$ cat config.mk
export PLATFORM = ihp-sg13g2
export DESIGN_NAME = byte_packer
export DESIGN_NICKNAME = d
export VERILOG_FILES = /design/src/rtl/byte_packer.sv
export SDC_FILE = /design/constraint.sdc
export NUM_CORES = 1
export LEC_CHECK = 0
export BUFFER_PORTS_ARGS = -buffer_cell sg13g2_buf_2
export CAP_MARGIN = 5
export CORE_MARGIN = 22
export CORE_UTILIZATION = 51
export CTS_CLUSTER_DIAMETER = 100
export CTS_CLUSTER_SIZE = 6
export DETAILED_ROUTE_END_ITERATION = 7
export HOLD_SLACK_MARGIN = 0.15
export PLACE_DENSITY = 0.82
export SKIP_CTS_REPAIR_TIMING = 1
export SLEW_MARGIN = 40
export SYNTH_ARGS = -nofsm -noshare
export SYNTH_HDL_FRONTEND = slang
export SYNTH_SLANG_ARGS = --single-unit
$ cat constraint.sdc
create_clock -name clk -period 0.9 [get_ports clk]
set_input_delay 0.045 -clock clk [delete_from_list [all_inputs] [get_ports clk]]
set_output_delay 0.045 -clock clk [all_outputs]
set_load 0.01 [all_outputs]
$ cat src/rtl/byte_packer.sv
// byte_packer: packs an 8-bit byte stream into 32-bit words.
//
// The first byte of a word lands in out[7:0], the last in out[31:24]. A word is
// emitted when four bytes have been collected or when a byte arrives with
// in_last set; unused upper lanes of a short word are filled with PAD_BYTE.
// The output register is a single-entry skid-free stage: a new byte is only
// accepted when the output register is empty or being drained this cycle.
//
// Ports:
//   clk        rising-edge clock for all state
//   rst_n      synchronous active-low reset
//   in_        input byte
//   in_valid   in_ is valid
//   in_last    in_ is the final byte of a packet (qualified by in_valid)
//   in_ready   block can accept a byte this cycle
//   out        packed word
//   out_valid  out is valid
//   out_ready  downstream accepts the word this cycle
//   out_last   word ends a packet
//   out_nbytes number of valid bytes in out (1..4)
module byte_packer #(
    parameter logic [7:0] PAD_BYTE = 8'h00
) (
    input  logic        clk,
    input  logic        rst_n,
    input  logic [7:0]  in_,
    input  logic        in_valid,
    input  logic        in_last,
    output logic        in_ready,
    output logic [31:0] out,
    output logic        out_valid,
    input  logic        out_ready,
    output logic        out_last,
    output logic [2:0]  out_nbytes
);

    logic [2:0][7:0] lanes_q, lanes_d;
    logic [1:0]      cnt_q, cnt_d;
    logic [31:0]     out_d;
    logic            valid_d;
    logic            last_d;
    logic [2:0]      nbytes_d;

    logic            byte_fire;
    logic            word_fire;
    logic            complete;
    logic [31:0]     new_word;

    // Ready depends only on the output register, never on the input side.
    assign in_ready  = !out_valid || out_ready;
    assign byte_fire = in_valid && in_ready;
    assign word_fire = out_valid && out_ready;
    assign complete  = byte_fire && ((cnt_q == 2'd3) || in_last);

    // Word formed from the lanes already assembled, the incoming byte in lane
    // cnt_q, and padding above it.
    always_comb begin
        new_word = {4{PAD_BYTE}};
        for (int i = 0; i < 3; i++) begin
            if (2'(i) < cnt_q) begin
                new_word[8*i +: 8] = lanes_q[i];
            end else if (2'(i) == cnt_q) begin
                new_word[8*i +: 8] = in_;
            end else begin
                new_word[8*i +: 8] = PAD_BYTE;
            end
        end
        new_word[31:24] = (cnt_q == 2'd3) ? in_ : PAD_BYTE;
    end

    always_comb begin
        lanes_d  = lanes_q;
        cnt_d    = cnt_q;
        out_d    = out;
        valid_d  = out_valid;
        last_d   = out_last;
        nbytes_d = out_nbytes;

        if (complete) begin
            // Completing byte wins over a concurrent drain: valid stays high.
            out_d    = new_word;
            nbytes_d = {1'b0, cnt_q} + 3'd1;
            last_d   = in_last;
            valid_d  = 1'b1;
            cnt_d    = 2'd0;
        end else begin
            if (byte_fire) begin
                lanes_d[cnt_q] = in_;
                cnt_d          = cnt_q + 2'd1;
            end
            if (word_fire) begin
                valid_d = 1'b0;
            end
        end
    end

    always_ff @(posedge clk) begin
        if (!rst_n) begin
            lanes_q    <= '0;
            cnt_q      <= 2'd0;
            out        <= 32'h0;
            out_valid  <= 1'b0;
            out_last   <= 1'b0;
            out_nbytes <= 3'd0;
        end else begin
            lanes_q    <= lanes_d;
            cnt_q      <= cnt_d;
            out        <= out_d;
            out_valid  <= valid_d;
            out_last   <= last_d;
            out_nbytes <= nbytes_d;
        end
    end

endmodule
$ cat ihp-sg13g2_excerpts/config.mk
# Some lines of ihp-sg13g2/config.mk
# A value set with ?= is a default, which the design's own settings replace.
export DONT_USE_CELLS += \
sg13g2_lgcp_1 \
sg13g2_sighold \
sg13g2_slgcp_1 \
sg13g2_dfrbp_2
export IO_PLACER_V ?= Metal2
export IO_PLACER_H ?= Metal3
export CORE_MARGIN ?= 17.5
export PLACE_DENSITY ?= 0.65
export MIN_ROUTING_LAYER    ?= Metal2
export MAX_ROUTING_LAYER    ?= Metal5
$ cat ihp-sg13g2_excerpts/tech.lef
# Some lines of ihp-sg13g2/lef/sg13g2_tech.lef
LAYER Metal1
  TYPE ROUTING ;
  DIRECTION HORIZONTAL ;
  PITCH 0.42 ;
  WIDTH 0.16 ;
END Metal1
LAYER Metal2
  TYPE ROUTING ;
  DIRECTION VERTICAL ;
  PITCH 0.48 ;
  WIDTH 0.20 ;
END Metal2
LAYER Metal3
  TYPE ROUTING ;
  DIRECTION HORIZONTAL ;
  PITCH 0.42 ;
  WIDTH 0.20 ;
END Metal3
LAYER Metal4
  TYPE ROUTING ;
  DIRECTION VERTICAL ;
  PITCH 0.48 ;
  WIDTH 0.20 ;
END Metal4
LAYER Metal5
  TYPE ROUTING ;
  DIRECTION HORIZONTAL ;
  PITCH 0.42 ;
  WIDTH 0.20 ;
END Metal5
# Some lines of ihp-sg13g2/lef/sg13g2_stdcell.lef
SITE CoreSite
  CLASS CORE ;
  SIZE 0.48 BY 3.78 ;
END CoreSite
$ cat ihp-sg13g2_excerpts/setRC.tcl
# Some lines of ihp-sg13g2/setRC.tcl
# Resistance in kohm and capacitance in pF, per um of wire. Final timing uses extracted values instead.
set_layer_rc -layer Metal2 -resistance 2.53519E-03 -capacitance 1.69121E-04
set_layer_rc -layer Metal3 -resistance 1.54329E-03 -capacitance 1.82832E-04
set_layer_rc -layer Metal4 -resistance 6.31424E-04 -capacitance 1.66454E-04
set_layer_rc -layer Metal5 -resistance 6.84051E-04 -capacitance 8.57431E-05
set_wire_rc -signal -resistance 2.07259E-03 -capacitance 1.73072E-04
set_wire_rc -clock -resistance 2.48603E-03 -capacitance 1.44812E-04
$ cat ihp-sg13g2_excerpts/cells.lib
/* Excerpt of the cell library that the flow read, with its values unchanged. Cells: for some kinds
   of gate, the type with the most instances after synthesis (run 1). It also covers part of the
   worst setup path after synthesis (run 1). Some of that path's arcs have their delay table, with
   only the index points near the path's slews and loads. Further tables are examples, with their
   first few index points only. Everything else is left out. */
/* ihp-sg13g2/lib/sg13g2_stdcell_typ_1p20V_25C.lib */
library (sg13g2_stdcell_typ_1p20V_25C) {
  delay_model : table_lookup;
  capacitive_load_unit (1,pf);
  leakage_power_unit : "1pW";
  time_unit : "1ns";
  voltage_unit : "1V";
  nom_temperature : 25;
  nom_voltage : 1.2;
  operating_conditions (sg13g2_stdcell_typ_1p20V_25C) {
    process : 1;
    temperature : 25;
    voltage : 1.2;
  }
  lu_table_template (TIMING_DELAY_7x7ds1) {
    variable_1 : input_net_transition;
    variable_2 : total_output_net_capacitance;
  }
  power_lut_template (passive_POWER_7x1ds1) {
    variable_1 : input_transition_time;
  }
  cell (sg13g2_a21oi_1) {
    area : 9.072;
    pin (Y) {
      direction : "output";
      function : "!((A1*A2)+B1)";
      timing () {
        related_pin : "A2";
        timing_sense : negative_unate;
        timing_type : combinational;
        cell_rise (TIMING_DELAY_7x7ds1) {
          index_1 ("0.0186, 0.0966");
          index_2 ("0.001, 0.0234");
          values ( \
            "0.0549455, 0.186451", \
            "0.0831245, 0.219637" \
          );
        }
      }
    }
    pin (A1) {
      direction : "input";
      capacitance : 0.00301392;
      rise_capacitance : 0.00298592;
      fall_capacitance : 0.00304192;
    }
    pin (A2) {
      direction : "input";
      capacitance : 0.00304949;
      rise_capacitance : 0.00309582;
      fall_capacitance : 0.00300316;
    }
    pin (B1) {
      direction : "input";
      capacitance : 0.00287829;
      rise_capacitance : 0.0029488;
      fall_capacitance : 0.00280779;
    }
  }
  cell (sg13g2_and3_1) {
    area : 12.7008;
    pin (X) {
      direction : "output";
      function : "(A*B*C)";
      timing () {
        related_pin : "C";
        timing_sense : positive_unate;
        timing_type : combinational;
        cell_rise (TIMING_DELAY_7x7ds1) {
          index_1 ("0.0186, 0.0966");
          index_2 ("0.001, 0.0234, 0.039");
          values ( \
            "0.102966, 0.178324, 0.22243", \
            "0.132, 0.208011, 0.252019" \
          );
        }
      }
    }
    pin (A) {
      direction : "input";
      capacitance : 0.00253572;
      rise_capacitance : 0.0025286;
      fall_capacitance : 0.00254283;
    }
    pin (B) {
      direction : "input";
      capacitance : 0.00251441;
      rise_capacitance : 0.00255653;
      fall_capacitance : 0.00247229;
    }
    pin (C) {
      direction : "input";
      capacitance : 0.00252248;
      rise_capacitance : 0.00257661;
      fall_capacitance : 0.00246835;
    }
  }
  cell (sg13g2_buf_8) {
    area : 23.5872;
    pin (X) {
      direction : "output";
      function : "A";
      timing () {
        related_pin : "A";
        timing_sense : positive_unate;
        timing_type : combinational;
        cell_rise (TIMING_DELAY_7x7ds1) {
          index_1 ("0.0186, 0.0966");
          index_2 ("0.001, 0.1872, 0.312");
          values ( \
            "0.0558704, 0.128711, 0.172578", \
            "0.0936785, 0.167695, 0.211413" \
          );
        }
      }
    }
    pin (A) {
      direction : "input";
      capacitance : 0.00856578;
      rise_capacitance : 0.00870885;
      fall_capacitance : 0.00842272;
    }
  }
  cell (sg13g2_dfrbpq_1) {
    area : 48.9888;
    cell_leakage_power : 510.516;
    pin (Q) {
      direction : "output";
      function : "IQ";
      timing () {
        related_pin : "CLK";
        timing_sense : non_unate;
        timing_type : rising_edge;
        cell_rise (TIMING_DELAY_7x7ds1) {
          index_1 ("0.0186, 0.0966, 0.174");
          index_2 ("0.001, 0.0234");
          values ( \
            "0.156312, 0.221556", \
            "0.193883, 0.259702", \
            "0.219552, 0.28525" \
          );
        }
      }
    }
    pin (CLK) {
      direction : "input";
      capacitance : 0.00276968;
      rise_capacitance : 0.00296935;
      fall_capacitance : 0.00253673;
      internal_power () {
        rise_power (passive_POWER_7x1ds1) {
          index_1 ("0.0186, 0.0966");
          values ( \
            "0.0110468, 0.0106605" \
          );
        }
      }
    }
    pin (D) {
      direction : "input";
      capacitance : 0.00141962;
      rise_capacitance : 0.00140953;
      fall_capacitance : 0.00142972;
    }
    pin (RESET_B) {
      direction : "input";
      capacitance : 0.00508666;
      rise_capacitance : 0.00509659;
      fall_capacitance : 0.00507838;
    }
    ff (IQ,IQN) {
      clear : "RESET_B'";
      clocked_on : "CLK";
      next_state : "D";
    }
  }
  cell (sg13g2_nand2_1) {
    area : 7.2576;
    cell_leakage_power : 81.2456;
    pin (Y) {
      direction : "output";
      function : "!(A*B)";
    }
    pin (A) {
      direction : "input";
      capacitance : 0.00288593;
      rise_capacitance : 0.00292764;
      fall_capacitance : 0.00284422;
    }
    pin (B) {
      direction : "input";
      capacitance : 0.00297812;
      rise_capacitance : 0.00309603;
      fall_capacitance : 0.0028602;
    }
  }
  cell (sg13g2_nor2_1) {
    area : 7.2576;
    cell_leakage_power : 82.9235;
    pin (Y) {
      direction : "output";
      function : "!(A+B)";
    }
    pin (A) {
      direction : "input";
      capacitance : 0.00304068;
      rise_capacitance : 0.00301218;
      fall_capacitance : 0.00306918;
    }
    pin (B) {
      direction : "input";
      capacitance : 0.00291906;
      rise_capacitance : 0.00299277;
      fall_capacitance : 0.00284534;
    }
  }
}
## Word-level counts from Yosys, hierarchy flattened

Cells that the tools add are included.

| word-level totals | value |
|---|---|
| register bits | 63 |
| input port bits | 13 |
| logic and storage cells | 43 |
| output and inout port bits | 38 |
| bits in latches | 0 |
| memories | 0 |
| bits in read-only memories | 0 |
| memory bits (writable) | 0 |

| operators by class | value |
|---|---|
| bitwise gates (word level) | 2 |
| shifts and indexed selects | 0 |
| reduce and logical (&&, ||, !) cells | 11 |
| eq/ne operators | 3 |
| $mul | 0 |
| div/mod/pow operators | 0 |
| add/subtract/negate cells | 2 |
| muxes and demuxes | 12 |
| $lt $le $gt $ge | 5 |

Operators by type and width:

| cell | number |
|---|---|
| 8-bit 2-to-1 mux | 8 |
| 24-bit bitwise mux | 1 |
| 8-bit demux with 2-bit select | 1 |
| 1-bit logical AND | 4 |
| 1-bit by 2-bit less-than comparator with 1-bit output (first input constant) | 2 |
| 2-bit by 1-bit adder with 3-bit output (second input constant) | 1 |
| 2-bit by 3-bit less-than comparator with 1-bit output (second input constant) | 1 |
| 2-bit by 1-bit adder with 2-bit output (second input constant) | 1 |
| 1-bit by 2-bit == test with 1-bit output (first input constant) | 1 |
| 2-bit == test (first input constant) | 1 |
| 2-bit == test (second input constant) | 1 |
| 2-bit by 1-bit >= comparator with 1-bit output (second input constant) | 1 |
| 2-bit logical NOT | 1 |
| 1-bit logical OR | 2 |
| 2-bit less-than comparator (first input constant) | 1 |
| 1-bit 2-to-1 mux | 2 |
| 1-bit NOT | 2 |
| 2-bit AND reduction | 1 |
| 2-bit nonzero test | 1 |
| 2-bit OR reduction | 1 |
| 1-bit logical NOT | 1 |

## Longest topological paths before layout

Gate-level depths: netlist (run 1).

| logic depth | value |
|---|---|
| depth in word-level cells | 6 |
| mapped depth | 7 |
| depth with buffers taken out | 4 |

## Worst setup path before layout (run 1)

Ideal clock, no wire load.

| path | value |
|---|---|
| path kind | reg-to-reg |
| start | reg cnt_q[1] |
| end | reg out[19] |
| required time | 774 ps |
| setup time | 126 ps |
| arrival | 790 ps |
| stages on the path, launching flop included | 8 |
| buffers on the path | 3 |
| setup slack | -16 ps |
| period minus slack after synthesis | 916 ps |
| cell sequence | dfrbpq_1 -> buf_8 -> a21o_1 -> and3_1 -> buf_8 -> buf_8 -> nand3_1 -> a21oi_1 |

| on the way | value |
|---|---|
| cells in the longest elaborated chain, start to end | 3 |
| elaborated cells on any way between the ends | 7 |
| those cells by class | order compare: 1; eq/ne: 2; mux: 2; reduce/logical: 2 |

RTL lines:

| element | RTL line | text |
|---|---|---|
| start: declaration | 38 | `logic [1:0] cnt_q, cnt_d;` |
| start signal: assignment | 107 | `cnt_q <= cnt_d;` |
| 2-bit == test (on tied branches) | 62, 53 |  |
| 8-bit 2-to-1 mux or 1-bit logical OR (tied branches) | 62, 53 |  |
| 8-bit 2-to-1 mux or 1-bit logical AND (tied branches) | 60, 53 |  |
| end signal: assignment | 108 | `out <= out_d;` |
| end: declaration | 30 | `output logic [31:0] out,` |

Several ways; a longest one is shown, not always the timed one.
A chain may end at the register's enable or synchronous reset.

## Final worst setup path (run 1)

| path | value |
|---|---|
| start | in in_valid |
| end | reg lanes_q[23] in the netlist's numbering |

| on the way | value |
|---|---|
| cells in the longest elaborated chain, start to end | 4 |

RTL lines:

| element | RTL line | text |
|---|---|---|
| start: declaration | 27 | `input logic in_valid,` |
| 1-bit logical AND * | 51 | `assign byte_fire = in_valid && in_ready;` |
| 1-bit logical AND | 53 | `assign complete = byte_fire && ((cnt_q == 2'd3) \|\| in_last);` |
| 1-bit NOT (no line) | - |  |
| 2-bit AND reduction (no line) * | - |  |
| end signal: assignment | 106 | `lanes_q <= lanes_d;` |
| end: declaration | 37 | `logic [2:0][7:0] lanes_q, lanes_d;` |

Mark *: on every way between the ends. The rest lies on a longest branch, timed or not.

## The excerpt's cells in the synthesized netlist (run 1)

Cells by type:

| library cell | number | total area (um^2) |
|---|---|---|
| dfrbpq_1 | 63 | 3086.3 |
| nor2_1 | 28 | 203.2 |
| nand2_1 | 27 | 196.0 |
| a21oi_1 | 22 | 199.6 |
| buf_8 | 7 | 165.1 |
| and3_1 | 1 | 12.7 |
| types not in the excerpt (17) | 164 | 1712.8 |
| total | 312 | 5575.6 |

## Worst setup path after synthesis (run 1), arc by arc

Ideal clock, no wire load.

| start of the path | value |
|---|---|
| path kind | reg-to-reg |
| launch clock arrival | 0.0000 ns |

Arcs:

| library cell | arc | transitions | input slew (ns) | load (pF) | arc delay (ns) | arrival at the output (ns) |
|---|---|---|---|---|---|---|
| dfrbpq_1 | CLK -> Q | rise -> rise | 0.0000 | 0.0087 | 0.1698 | 0.1698 |
| buf_8 | A -> X | rise -> rise | 0.0467 | 0.0333 | 0.0822 | 0.2520 |
| a21o_1 | A2 -> X | rise -> rise | 0.0312 | 0.0057 | 0.1048 | 0.3568 |
| and3_1 | C -> X | rise -> rise | 0.0398 | 0.0087 | 0.1369 | 0.4937 |
| buf_8 | A -> X | rise -> rise | 0.0538 | 0.0299 | 0.0843 | 0.5780 |
| buf_8 | A -> X | rise -> rise | 0.0298 | 0.0304 | 0.0728 | 0.6508 |
| nand3_1 | B -> Y | rise -> fall | 0.0290 | 0.0030 | 0.0690 | 0.7198 |
| a21oi_1 | A2 -> Y | fall -> rise | 0.0546 | 0.0014 | 0.0704 | 0.7902 |

| end of the path | value |
|---|---|
| arrival | 0.7902 ns |
| required time | 0.7738 ns |
| setup slack | -0.0164 ns |

==> results_dict.tcl, run 1 <==
set metrics [dict create \
    power_density_nw_per_um2 876 \
    design.core.area_sq_um 10600 \
    drive_gt1_share_pct 24.7 \
    drc 0 \
    biggest_area_consumer_among_synthesized_cells "sg13g2_dfrbpq_1" \
    detailedPlace.worstSlack_ps -124 \
    static-leakage-power_nw 254 \
    max_freq_ghz 0.968 \
    layout_setup_ws_ps -134 \
    reported_max_cap_violation_count 0 \
    synth.top_cells.by_area "sg13g2_dfrbpq_1, sg13g2_mux2_1, sg13g2_nor3_1" \
    worst_path_largest_cell_delay_ps 430 \
    placed_cells 449 \
    synth_to_layout_area_growth_pct 34.8 \
    antenna_violating_nets_post_route 0 \
    run_status "finished with violations" \
    skew_ps 4.46 \
    grt_first_pass_wirelength_um 17000 \
    r2r.worst_path.cells 6 \
    route.detailed.vias_per_inst 5.67 \
    timing.critical_path.fanout_max 8 \
    worst_hold_path_type "primary input to flop" \
    timing.critical_path.arrival_ps 1220 \
    clock_buffer_count_from_cts 17 \
    yosys.cell_types.count 23 \
    drv_fanout 1 \
    synth-compound-area-share_pct 8.04 \
    final.min_clock_period_ps 1030 \
    syn-mean-instance-area_sq_um 17.9 \
    largest_family_of_logic_cells_by_synthesized_area "simple AND/OR/NAND/NOR gates" \
    placement_rows 27 \
    finish.utilization_pct 70.7 \
    muxShareOfSynthArea_pct 7.81 \
    end_kind "flop" \
    max-slew-margin-rel_pct 92.4 \
    yosysMostFrequentCell "sg13g2_dfrbpq_1" \
    fin_setup_tns_ps -4090 \
    grt_util_all_layers_pct 7.02 \
    mappedNetlistArea_sq_um 5580 \
    clkSlewWorstSetupHoldPaths_ps 30 \
    cts_tree "built" \
    synth.top_cells.by_count "sg13g2_dfrbpq_1, sg13g2_nor2_1, sg13g2_nand2_1, sg13g2_nor3_1, sg13g2_mux2_1" \
    yosys_warns 1 \
    first_global_vias 2620 \
    timing.final.setup_violations 57 \
    clock_tree.buffer_depth 2 \
    grt.overflow.total 0 \
    regToRegSetupSlack_ps -130 \
    cp-start-kind "primary input" \
    floorplan.initialDensity_pct 52.4 \
    critical_path.reg2reg.endpoint "lanes_q[23]$_SDFFE_PN0P_" \
    clock_sinks 63 \
    grt_max_degree 17 \
    final-instance-count-excl-fill 485 \
    final-hold-violation-count 0 \
    synth_seq_cells 63 \
    min_delay_path_depth 3 \
    detailedRoute.firstIterationViolations 154 \
    yosys.area_share.xor_xnor_pct 0 \
    netlist_instances 312 \
    drt-pass1-iter-count 4 \
    die_y_um 149 \
    globalplace.congestion 0.481 \
    r2r_start "cnt_q[0]$_SDFFE_PP0P_" \
    area_share_of_and_or_nand_nor_cells_after_synthesis_pct 21.6 \
    nNetsFinal 499 \
    clk-insertion-delay-late_ps 330 \
    detailed_place_hpwl_um 8590 \
    chipWidth_um 149 \
    num_vias 2752 \
    cp-endpoint "lanes_q[23]$_SDFFE_PN0P_" \
    synth_flop_cell "sg13g2_dfrbpq_1" \
    layout_worst_path_cycle_share_pct 115 \
    violations_in_the_final_reports "fanout limit, setup timing" \
    critPathSlowestCell "sg13g2_dlygate4sd3_1" \
    crit_chain "buf_2, dlygate4sd3_1, nor2b_2, and4_1, buf_4, nand2_1, a21oi_1" \
    cp-startpoint "in_valid" \
    grt_setup_unrepaired "yes" \
    worst_pin_slew_ps 189 \
    cts-htree-levels 4 \
    grt_antenna_before_repair 0 \
    slew_violations 0 \
    io_pins 51 \
    worstPathRequired_ps 1090 \
    postRouteWirelength_um 11800 \
    die-area_sq_um 22100 \
    routed_len_inst_um 24.4 \
    yosysTopAreaCellShare_pct 55.4 \
    synth.yosys.seq_area_share_pct 55.4 \
    vdd_drop_max_uv 7770 \
    critical_path_class "primary input to flop" \
    buffer_ports.inserted 50 \
    num_tap_cells 0 \
    num_antenna_cells 0 \
    clock_tree.root_cell "sg13g2_buf_4" \
]
## area by class of cell
class	instances	area (sq um)
Clock buffer	17	392
Timing Repair Buffer	118	1330
Tie cell	63	457
Multi-Input combinational cell	213	2190
Fill cell	456	3110
Inverter	10	54.4
Sequential cell	63	3090
Clock inverter	1	5.44
## worst min-delay path by stage
| stage | startpoint | to | slack (ps) |
|---|---|---|---|
| CTS | rst_n | out_nbytes[1]$_SDFFE_PN0P_ | -80 |
| global route | in_[7] | lanes_q[23]$_SDFFE_PN0P_ | -20 |
| detailed placement | rst_n | out_nbytes[1]$_SDFFE_PN0P_ | 260 |
| global placement | rst_n | out_nbytes[1]$_SDFFE_PN0P_ | 260 |
| floorplan | in_[0] | lanes_q[16]$_SDFFE_PN0P_ | 150 |
| finish | in_[7] | lanes_q[23]$_SDFFE_PN0P_ | 3 |
## registers in the layout (all words and copies together), names as in the netlist
register and count:
out_last 1, cnt_q 2, lanes_q 24, out_nbytes 3, out_valid 1, out 32
## stage by stage
stage          hold WS (ps)  power [mW]  instance area (sq um)
6_report               2.76        6.58                   7520
5_1_grt               -17.3        6.77                   7520
4_1_cts               -83.9        6.52                   7050
3_5_place_dp            263        4.42                   6660
3_3_place_gp            263        4.40                   6660
2_1_floorplan           151        4.24                   6030
## layout by cell type (no fill, tap or decap)
cell type             count
sg13g2_o21ai_1           20
sg13g2_dfrbpq_2           3
sg13g2_a21oi_1           20
sg13g2_tiehi             63
sg13g2_nor3_1            19
sg13g2_nand2b_2           1
sg13g2_nor2b_2            2
sg13g2_dfrbpq_1          60
sg13g2_a221oi_1           3
sg13g2_inv_1             11
sg13g2_and4_1             1
sg13g2_nand2_2            2
sg13g2_nand2b_1           8
sg13g2_buf_2             60
sg13g2_nand3_1           23
sg13g2_and2_1            23
sg13g2_dlygate4sd3_1     12
sg13g2_a21oi_2            2
sg13g2_a22oi_1            1
sg13g2_a21o_1             1
sg13g2_nor2_1            24
sg13g2_nand2_1           25
sg13g2_mux2_1            24
sg13g2_and3_2             1
sg13g2_nor2_2             5
sg13g2_buf_8             29
sg13g2_buf_1             27
sg13g2_buf_4              7
sg13g2_nor3_2             8
## worst max-delay path: cells and delay by family
kind                   cells  cell delay [ps]
AOI/OAI and AO/OA          1              110
buffers and inverters      3              610
and+or+nand+nor            3              450
## power breakdown
group / internal, mW / switching (mW)
Sequential: 3.90 / 0.0303
Combinational: 0.266 / 0.280
Clock: 1.34 / 0.770
## metal layers
metal / GRT usage [%] / up-vias / routed length [um]
Metal2: 18.4 / 1231 / 6400
Metal4: 0 / 0 / 729
Metal1: - / 1390 / -
Metal5: 0 / - / 0
Metal3: 10.6 / 131 / 4720
## cell families after synthesis
group / after synthesis
compound gates: 47
buf+inv: 35
flops: 63
mux: 24
other cells: 1
simple gates: 142
(Power assumes the default switching activity.)
==> inputs of run 2 (changes only) <==
--- a/config.mk
+++ b/config.mk
@@ -8,12 +8,12 @@
 export BUFFER_PORTS_ARGS = -buffer_cell sg13g2_buf_2
 export CAP_MARGIN = 5
 export CORE_MARGIN = 22
-export CORE_UTILIZATION = 51
+export CORE_UTILIZATION = 56
 export CTS_CLUSTER_DIAMETER = 100
 export CTS_CLUSTER_SIZE = 6
 export DETAILED_ROUTE_END_ITERATION = 7
 export HOLD_SLACK_MARGIN = 0.15
-export PLACE_DENSITY = 0.82
+export PLACE_DENSITY = 0.85
 export SKIP_CTS_REPAIR_TIMING = 1
 export SLEW_MARGIN = 40
 export SYNTH_ARGS = -nofsm -noshare
==> constraint.sdc (replaced) <==
create_clock -name clk -period 1 [get_ports clk]
set_input_delay 0.05 -clock clk [delete_from_list [all_inputs] [get_ports clk]]
set_output_delay 0.05 -clock clk [all_outputs]
set_load 0.01 [all_outputs]
==> run 2 against run 1 <==
The flow finishes with violations (hold timing, fanout limit, setup timing); clock power is 11% lower; final cell count is 0.82% lower; sequential power is 10% lower; global-route usage is 0.71 points higher; critical path depth is 1 lower; register-to-register slack better by 110 ps; via count is 1.5% higher; first-iteration DRC count is 95% higher; hold slack worse by 25 ps.
==> results_dict.tcl, run 2 (synthesis results as in run 1) <==
set metrics [dict create \
    run_status "finished with violations" \
    violations_in_the_final_reports "hold timing, fanout limit, setup timing" \
    num_antenna_cells 0 \
    max_freq_ghz 0.976 \
    cts_tree "built" \
    power_density_nw_per_um2 798 \
    dr_wl_metal3_um 4790 \
    drc 0 \
    p_comb_share_pct 8.0 \
    final-hold-violation-count 1 \
    routed_len_inst_um 25.3 \
    timing.critical_path.fanout_max 8 \
    worst_pin_slew_ps 219 \
    critical_path.reg2reg.endpoint "out[19]$_SDFFE_PN0P_" \
    clock_sinks 63 \
    layout.cells.most_common "sg13g2_buf_2" \
    detailedPlace.worstSlack_ps -67.3 \
    routed-wl-metal4_um 848 \
    clock_tree.buffer_depth 2 \
    detail_route.wirelength.metal2_um 6460 \
    max-slew-margin-rel_pct 91.3 \
    largest_register_ff_count 32 \
    largest_register "out" \
    largest_registers "out: 32 flops, lanes_q: 24 flops, out_nbytes: 3 flops" \
    grt_setup_unrepaired "yes" \
    reported_max_cap_violation_count 0 \
    globalplace.congestion 0.484 \
    synth_to_layout_area_growth_pct 32.2 \
    cts-htree-levels 4 \
    holdPathEnd "lanes_q[22]$_SDFFE_PN0P_" \
    r2r.worst_path.cells 6 \
    clkSlewWorstSetupHoldPaths_ps 30 \
    worst_hold_path_type "primary input to flop" \
    fin_worst_hold_slack_ps -22.7 \
    grt_max_degree 17 \
    buffer_ports.inserted 50 \
    regToRegSetupSlack_ps -20 \
    timing.final.setup_violations 2 \
    cp-start-kind "flop" \
    clock_buffer_count_from_cts 17 \
    clock_tree.root_cell "sg13g2_buf_4" \
    power_frac_clock_pct 31.9 \
    io_pins 51 \
    placed_cells 446 \
    floorplan.initialDensity_pct 57.1 \
    cellInternalPower_mw 4.93 \
    detailedRoute.firstIterationViolations 301 \
    total_switching_power_mw 0.954 \
    min_delay_path_depth 3 \
    postRouteWirelength_um 12200 \
    timing.hold.worst.start "in_[6]" \
    end_kind "flop" \
    antenna_violating_nets_post_route 0 \
    placed_area_sq_um 6580 \
    final-instance-count-excl-fill 481 \
    fin_total_pwr_mw 5.88 \
    drv_fanout 1 \
    design.core.area_sq_um 9770 \
    first_global_vias 2684 \
    placement_rows 26 \
    layout_worst_path_cycle_share_pct 102 \
    detailed_place_hpwl_um 8680 \
    critPathSlowestCell "sg13g2_dfrbpq_2" \
    die_y_um 144 \
    worstPathRequired_ps 1200 \
    final.min_clock_period_ps 1020 \
    post-route-cell-area_sq_um 7370 \
    drt-pass1-iter-count 4 \
    grt_antenna_before_repair 0 \
    chipWidth_um 144 \
    timing.critical_path.arrival_ps 1230 \
    worst_path_largest_cell_delay_ps 210 \
    nFillCells 388 \
    skew_ps 4.50 \
    drive_gt1_share_pct 23.7 \
    r2r_start "cnt_q[0]$_SDFFE_PP0P_" \
    nNetsFinal 495 \
    sequentialPowerShare_pct 60.1 \
    die-area_sq_um 20700 \
    clk-insertion-delay-late_ps 330 \
    num_tap_cells 0 \
    route.detailed.vias_per_inst 5.81 \
    grt.overflow.total 0 \
    layout_common_cells "sg13g2_buf_2, sg13g2_tiehi, sg13g2_dfrbpq_1, sg13g2_nor2_1, sg13g2_nand2_1" \
    num_vias 2793 \
    vdd_drop_max_uv 8080 \
    crit_chain "a21o_1, and3_2, buf_8, buf_1, nand3_1, a21oi_1" \
    grt_util_all_layers_pct 7.74 \
    power.share.switching_pct 16.2 \
    critical_path_class "flop to flop" \
    static-leakage-power_nw 208 \
    slew_violations 0 \
    grt_first_pass_wirelength_um 17100 \
    layout_setup_ws_ps -24.3 \
]
[run 2: cell count changes in the layout (fill, tap and decap cells not counted), moves of 4 or more]
cell / before / now
sg13g2_buf_2: 60 / 65
sg13g2_buf_8: 29 / 22
sg13g2_nor2_1: 24 / 28
sg13g2_nor2_2: 5 / 1
[run 2: critical path, delay by kind of cell, from the launching register on]
| family | cells | cell delay [ps] |
|---|---|---|
| compound gates | 2 | 220 |
| buf+inv | 2 | 180 |
| simple gates | 2 | 290 |
| flops | 1 | 210 |
[run 2: final cells by class]
type                       instances  area [sq um]  area share, %
clock inverter                     1          5.44         0.0739
tie                               63           457           6.21
timing repair buffer             114          1200           16.2
inverter                          10          56.2          0.763
multi-input combinational        213          2170           29.5
clock buffer                      17           392           5.32
sequential                        63          3090           42.0
[run 2: layer usage]
| metal | track usage [%] | part of all wire, % | vias up |
|---|---|---|---|
| Metal4 | 0.0697 | 7.0 | 7 |
| Metal2 | 20.6 | 53 | 1264 |
| Metal3 | 11.4 | 39 | 136 |
| Metal1 | - | - | 1386 |
| Metal5 | 0 | 0.40 | - |
[run 2: power by group through the flow]
stage / clock network, mW / registers [mW] / logic (mW)
2_1_floorplan: 0 / 3.57 / 0.247
3_3_place_gp: 0 / 3.56 / 0.389
3_5_place_dp: 0 / 3.56 / 0.397
4_1_cts: 1.91 / 3.53 / 0.401
5_1_grt: 2.01 / 3.54 / 0.510
6_report: 1.88 / 3.53 / 0.471
[run 2: worst max-delay path by stage]
stage / to / depth (start not counted) / start
floorplan: out[19]$_SDFFE_PN0P_ / 7 / cnt_q[1]$_SDFFE_PP0P_
detailed placement: out[15]$_SDFFE_PN0P_ / 6 / cnt_q[0]$_SDFFE_PP0P_
CTS: out[6]$_SDFFE_PN0P_ / 6 / cnt_q[0]$_SDFFE_PP0P_
finish: out[19]$_SDFFE_PN0P_ / 6 / cnt_q[0]$_SDFFE_PP0P_
global placement: out[0]$_SDFFE_PN0P_ / 6 / cnt_q[0]$_SDFFE_PP0P_
global route: out[19]$_SDFFE_PN0P_ / 6 / cnt_q[0]$_SDFFE_PP0P_
[run 2: stage by stage]
stage,utilization (%),hold WS (ps),setup TNS (ps)
floorplan,-,156,0
global placement,67.4,261,-161
detailed placement,67.4,255,-699
CTS,71.5,-90.1,-1210
global route,75.5,-38.9,-336
finish,75.5,-22.7,-36.1
==> inputs of run 3 (changes only) <==
--- a/config.mk
+++ b/config.mk
@@ -8,12 +8,13 @@
 export BUFFER_PORTS_ARGS = -buffer_cell sg13g2_buf_2
 export CAP_MARGIN = 5
 export CORE_MARGIN = 22
-export CORE_UTILIZATION = 56
+export CORE_UTILIZATION = 58
+export CTS_BUF_LIST = sg13g2_buf_8
 export CTS_CLUSTER_DIAMETER = 100
 export CTS_CLUSTER_SIZE = 6
 export DETAILED_ROUTE_END_ITERATION = 7
 export HOLD_SLACK_MARGIN = 0.15
-export PLACE_DENSITY = 0.85
+export PLACE_DENSITY = 0.87
 export SKIP_CTS_REPAIR_TIMING = 1
 export SLEW_MARGIN = 40
 export SYNTH_ARGS = -nofsm -noshare
==> run 3 against run 2 <==
Power is 1.4% higher; via count is 4.7% higher; first-iteration DRC count is 2.7% higher; critical path depth is 1 lower; the flow finishes with violations (fanout limit, setup timing); non-clock buffer count is 2 lower; combinational power is 5.7% higher; largest cell class unchanged; die area is 2.4% lower; design area is 1.4% higher; worst setup slack worse by 55 ps; fmax is 5.1% lower.
==> results_dict.tcl, run 3 (synthesis results as in run 1) <==
set metrics [dict create \
    first_global_vias 2667 \
    die_y_um 142 \
    grt_first_pass_wirelength_um 17400 \
    io_pins 51 \
    clock_tree.root_cell "sg13g2_buf_8" \
    globalplace.congestion 0.491 \
    clk-insertion-delay-late_ps 220 \
    r2r.worst_path.cells 5 \
    worst_hold_path_type "primary input to flop" \
    chipWidth_um 142 \
    drive_gt1_share_pct 23.8 \
    largest_registers "out: 32 flops, lanes_q: 24 flops, out_nbytes: 3 flops" \
    clkSlewWorstSetupHoldPaths_ps 30 \
    max_freq_ghz 0.927 \
    drc 0 \
    nNetsFinal 493 \
    worstPathRequired_ps 1060 \
    final-instance-count-excl-fill 479 \
    cp-start-kind "flop" \
    placed_cells 445 \
    grt_setup_unrepaired "yes" \
    largest_register "out" \
    layout_common_cells "sg13g2_tiehi, sg13g2_dfrbpq_1, sg13g2_buf_2, sg13g2_buf_8, sg13g2_nor2_1" \
    dr_wl_metal3_um 5320 \
    seqCellArea_sq_um 3090 \
    clock_buffer_count_from_cts 17 \
    grt.overflow.total 0 \
    vdd_drop_max_uv 13400 \
    placement_rows 25 \
    die-area_sq_um 20200 \
    route.detailed.vias_per_inst 6.10 \
    final.min_clock_period_ps 1080 \
    layout_worst_path_cycle_share_pct 108 \
    detailedRoute.firstIterationViolations 309 \
    num_tap_cells 0 \
    clock_sinks 63 \
    drt-pass1-iter-count 5 \
    fin_total_pwr_mw 5.96 \
    grt_util_all_layers_pct 7.95 \
    final-hold-violation-count 0 \
    detailed_place_hpwl_um 8660 \
    worst_pin_slew_ps 207 \
    combined_area_of_the_multi_input_logic_cells_sq_um 2160 \
    run_status "finished with violations" \
    postRouteWirelength_um 13400 \
    timing.critical_path.arrival_ps 1140 \
    nFillCells 316 \
    buffer_ports.inserted 50 \
    max-slew-margin-rel_pct 91.7 \
    synth_to_layout_area_growth_pct 34.0 \
    timing.final.setup_violations 23 \
    routed-wl-metal4_um 992 \
    num_antenna_cells 0 \
    layout.cells.most_common "sg13g2_tiehi" \
    min_delay_path_depth 4 \
    design.core.area_sq_um 9250 \
    num_vias 2924 \
    layout_setup_ws_ps -78.8 \
    detailedPlace.worstSlack_ps -57.1 \
    cts_tree "built" \
    clock_tree.buffer_depth 2 \
    critical_path_class "flop to flop" \
    floorplan.initialDensity_pct 60.3 \
    skew_ps 4.33 \
    antenna_violating_nets_post_route 0 \
    timing.critical_path.fanout_max 7 \
    drv_fanout 1 \
    reported_max_cap_violation_count 0 \
    cts-htree-levels 4 \
    detail_route.wirelength.metal2_um 7000 \
    grt_antenna_before_repair 0 \
    static-leakage-power_nw 178 \
    routed_len_inst_um 27.9 \
    fin_worst_hold_slack_ps 143 \
    largest_register_ff_count 32 \
    violations_in_the_final_reports "fanout limit, setup timing" \
    slew_violations 0 \
    power_density_nw_per_um2 798 \
    end_kind "flop" \
    grt_max_degree 17 \
]
==> run 3: cell type report <==
type | count | share of cell area (%)
timing repair buffer | 112 | 17.4
sequential | 63 | 41.4
clock buffer | 17 | 5.37
multi-input combinational | 213 | 28.9
clock inverter | 1 | 0.0729
tie | 63 | 6.12
inverter | 10 | 0.753
==> run 3: power by group <==
group | total [mW] | internal [mW] | switching (mW)
combinational | 0.498 | 0.233 | 0.265
clock | 1.93 | 1.24 | 0.690
sequential | 3.54 | 3.51 | 0.0299
==> run 3: final timing paths <==
path                               from                          to  slack [ps]
max reg2reg       cnt_q[0]$_SDFFE_PP0P_        out[15]$_SDFFE_PN0P_         -80
min                            in_valid       out_last$_SDFFE_PN0P_         140
min reg2reg  out_nbytes[1]$_SDFFE_PN0P_  out_nbytes[1]$_SDFFE_PN0P_         290
max               cnt_q[0]$_SDFFE_PP0P_        out[15]$_SDFFE_PN0P_         -80
==> run 3: critical path: stages (launching register included) <==
cell and delay [ps]:
sg13g2_dfrbpq_2 200, sg13g2_a21o_1 130, sg13g2_and3_2 230, sg13g2_buf_4 150, sg13g2_nor2_1 40, sg13g2_nor3_1 160
==> run 3: per-stage QoR <==
step	instance area (sq um)	util (%)	TNS, ps
2_1_floorplan	6030	-	0
3_3_place_gp	6560	70.9	-40.0
3_5_place_dp	6560	70.9	-378
4_1_cts	6970	75.3	-1060
5_1_grt	7470	80.7	-1860
6_report	7470	80.7	-531
==> run 3: routing by layer <==
metal | vias up | share of wire (%) | GRT usage (%)
Metal4 | 10 | 7.4 | 0.141
Metal2 | 1366 | 52 | 20.8
Metal3 | 164 | 40 | 12.0
Metal1 | 1384 | - | -
Metal5 | - | 0.53 | 0
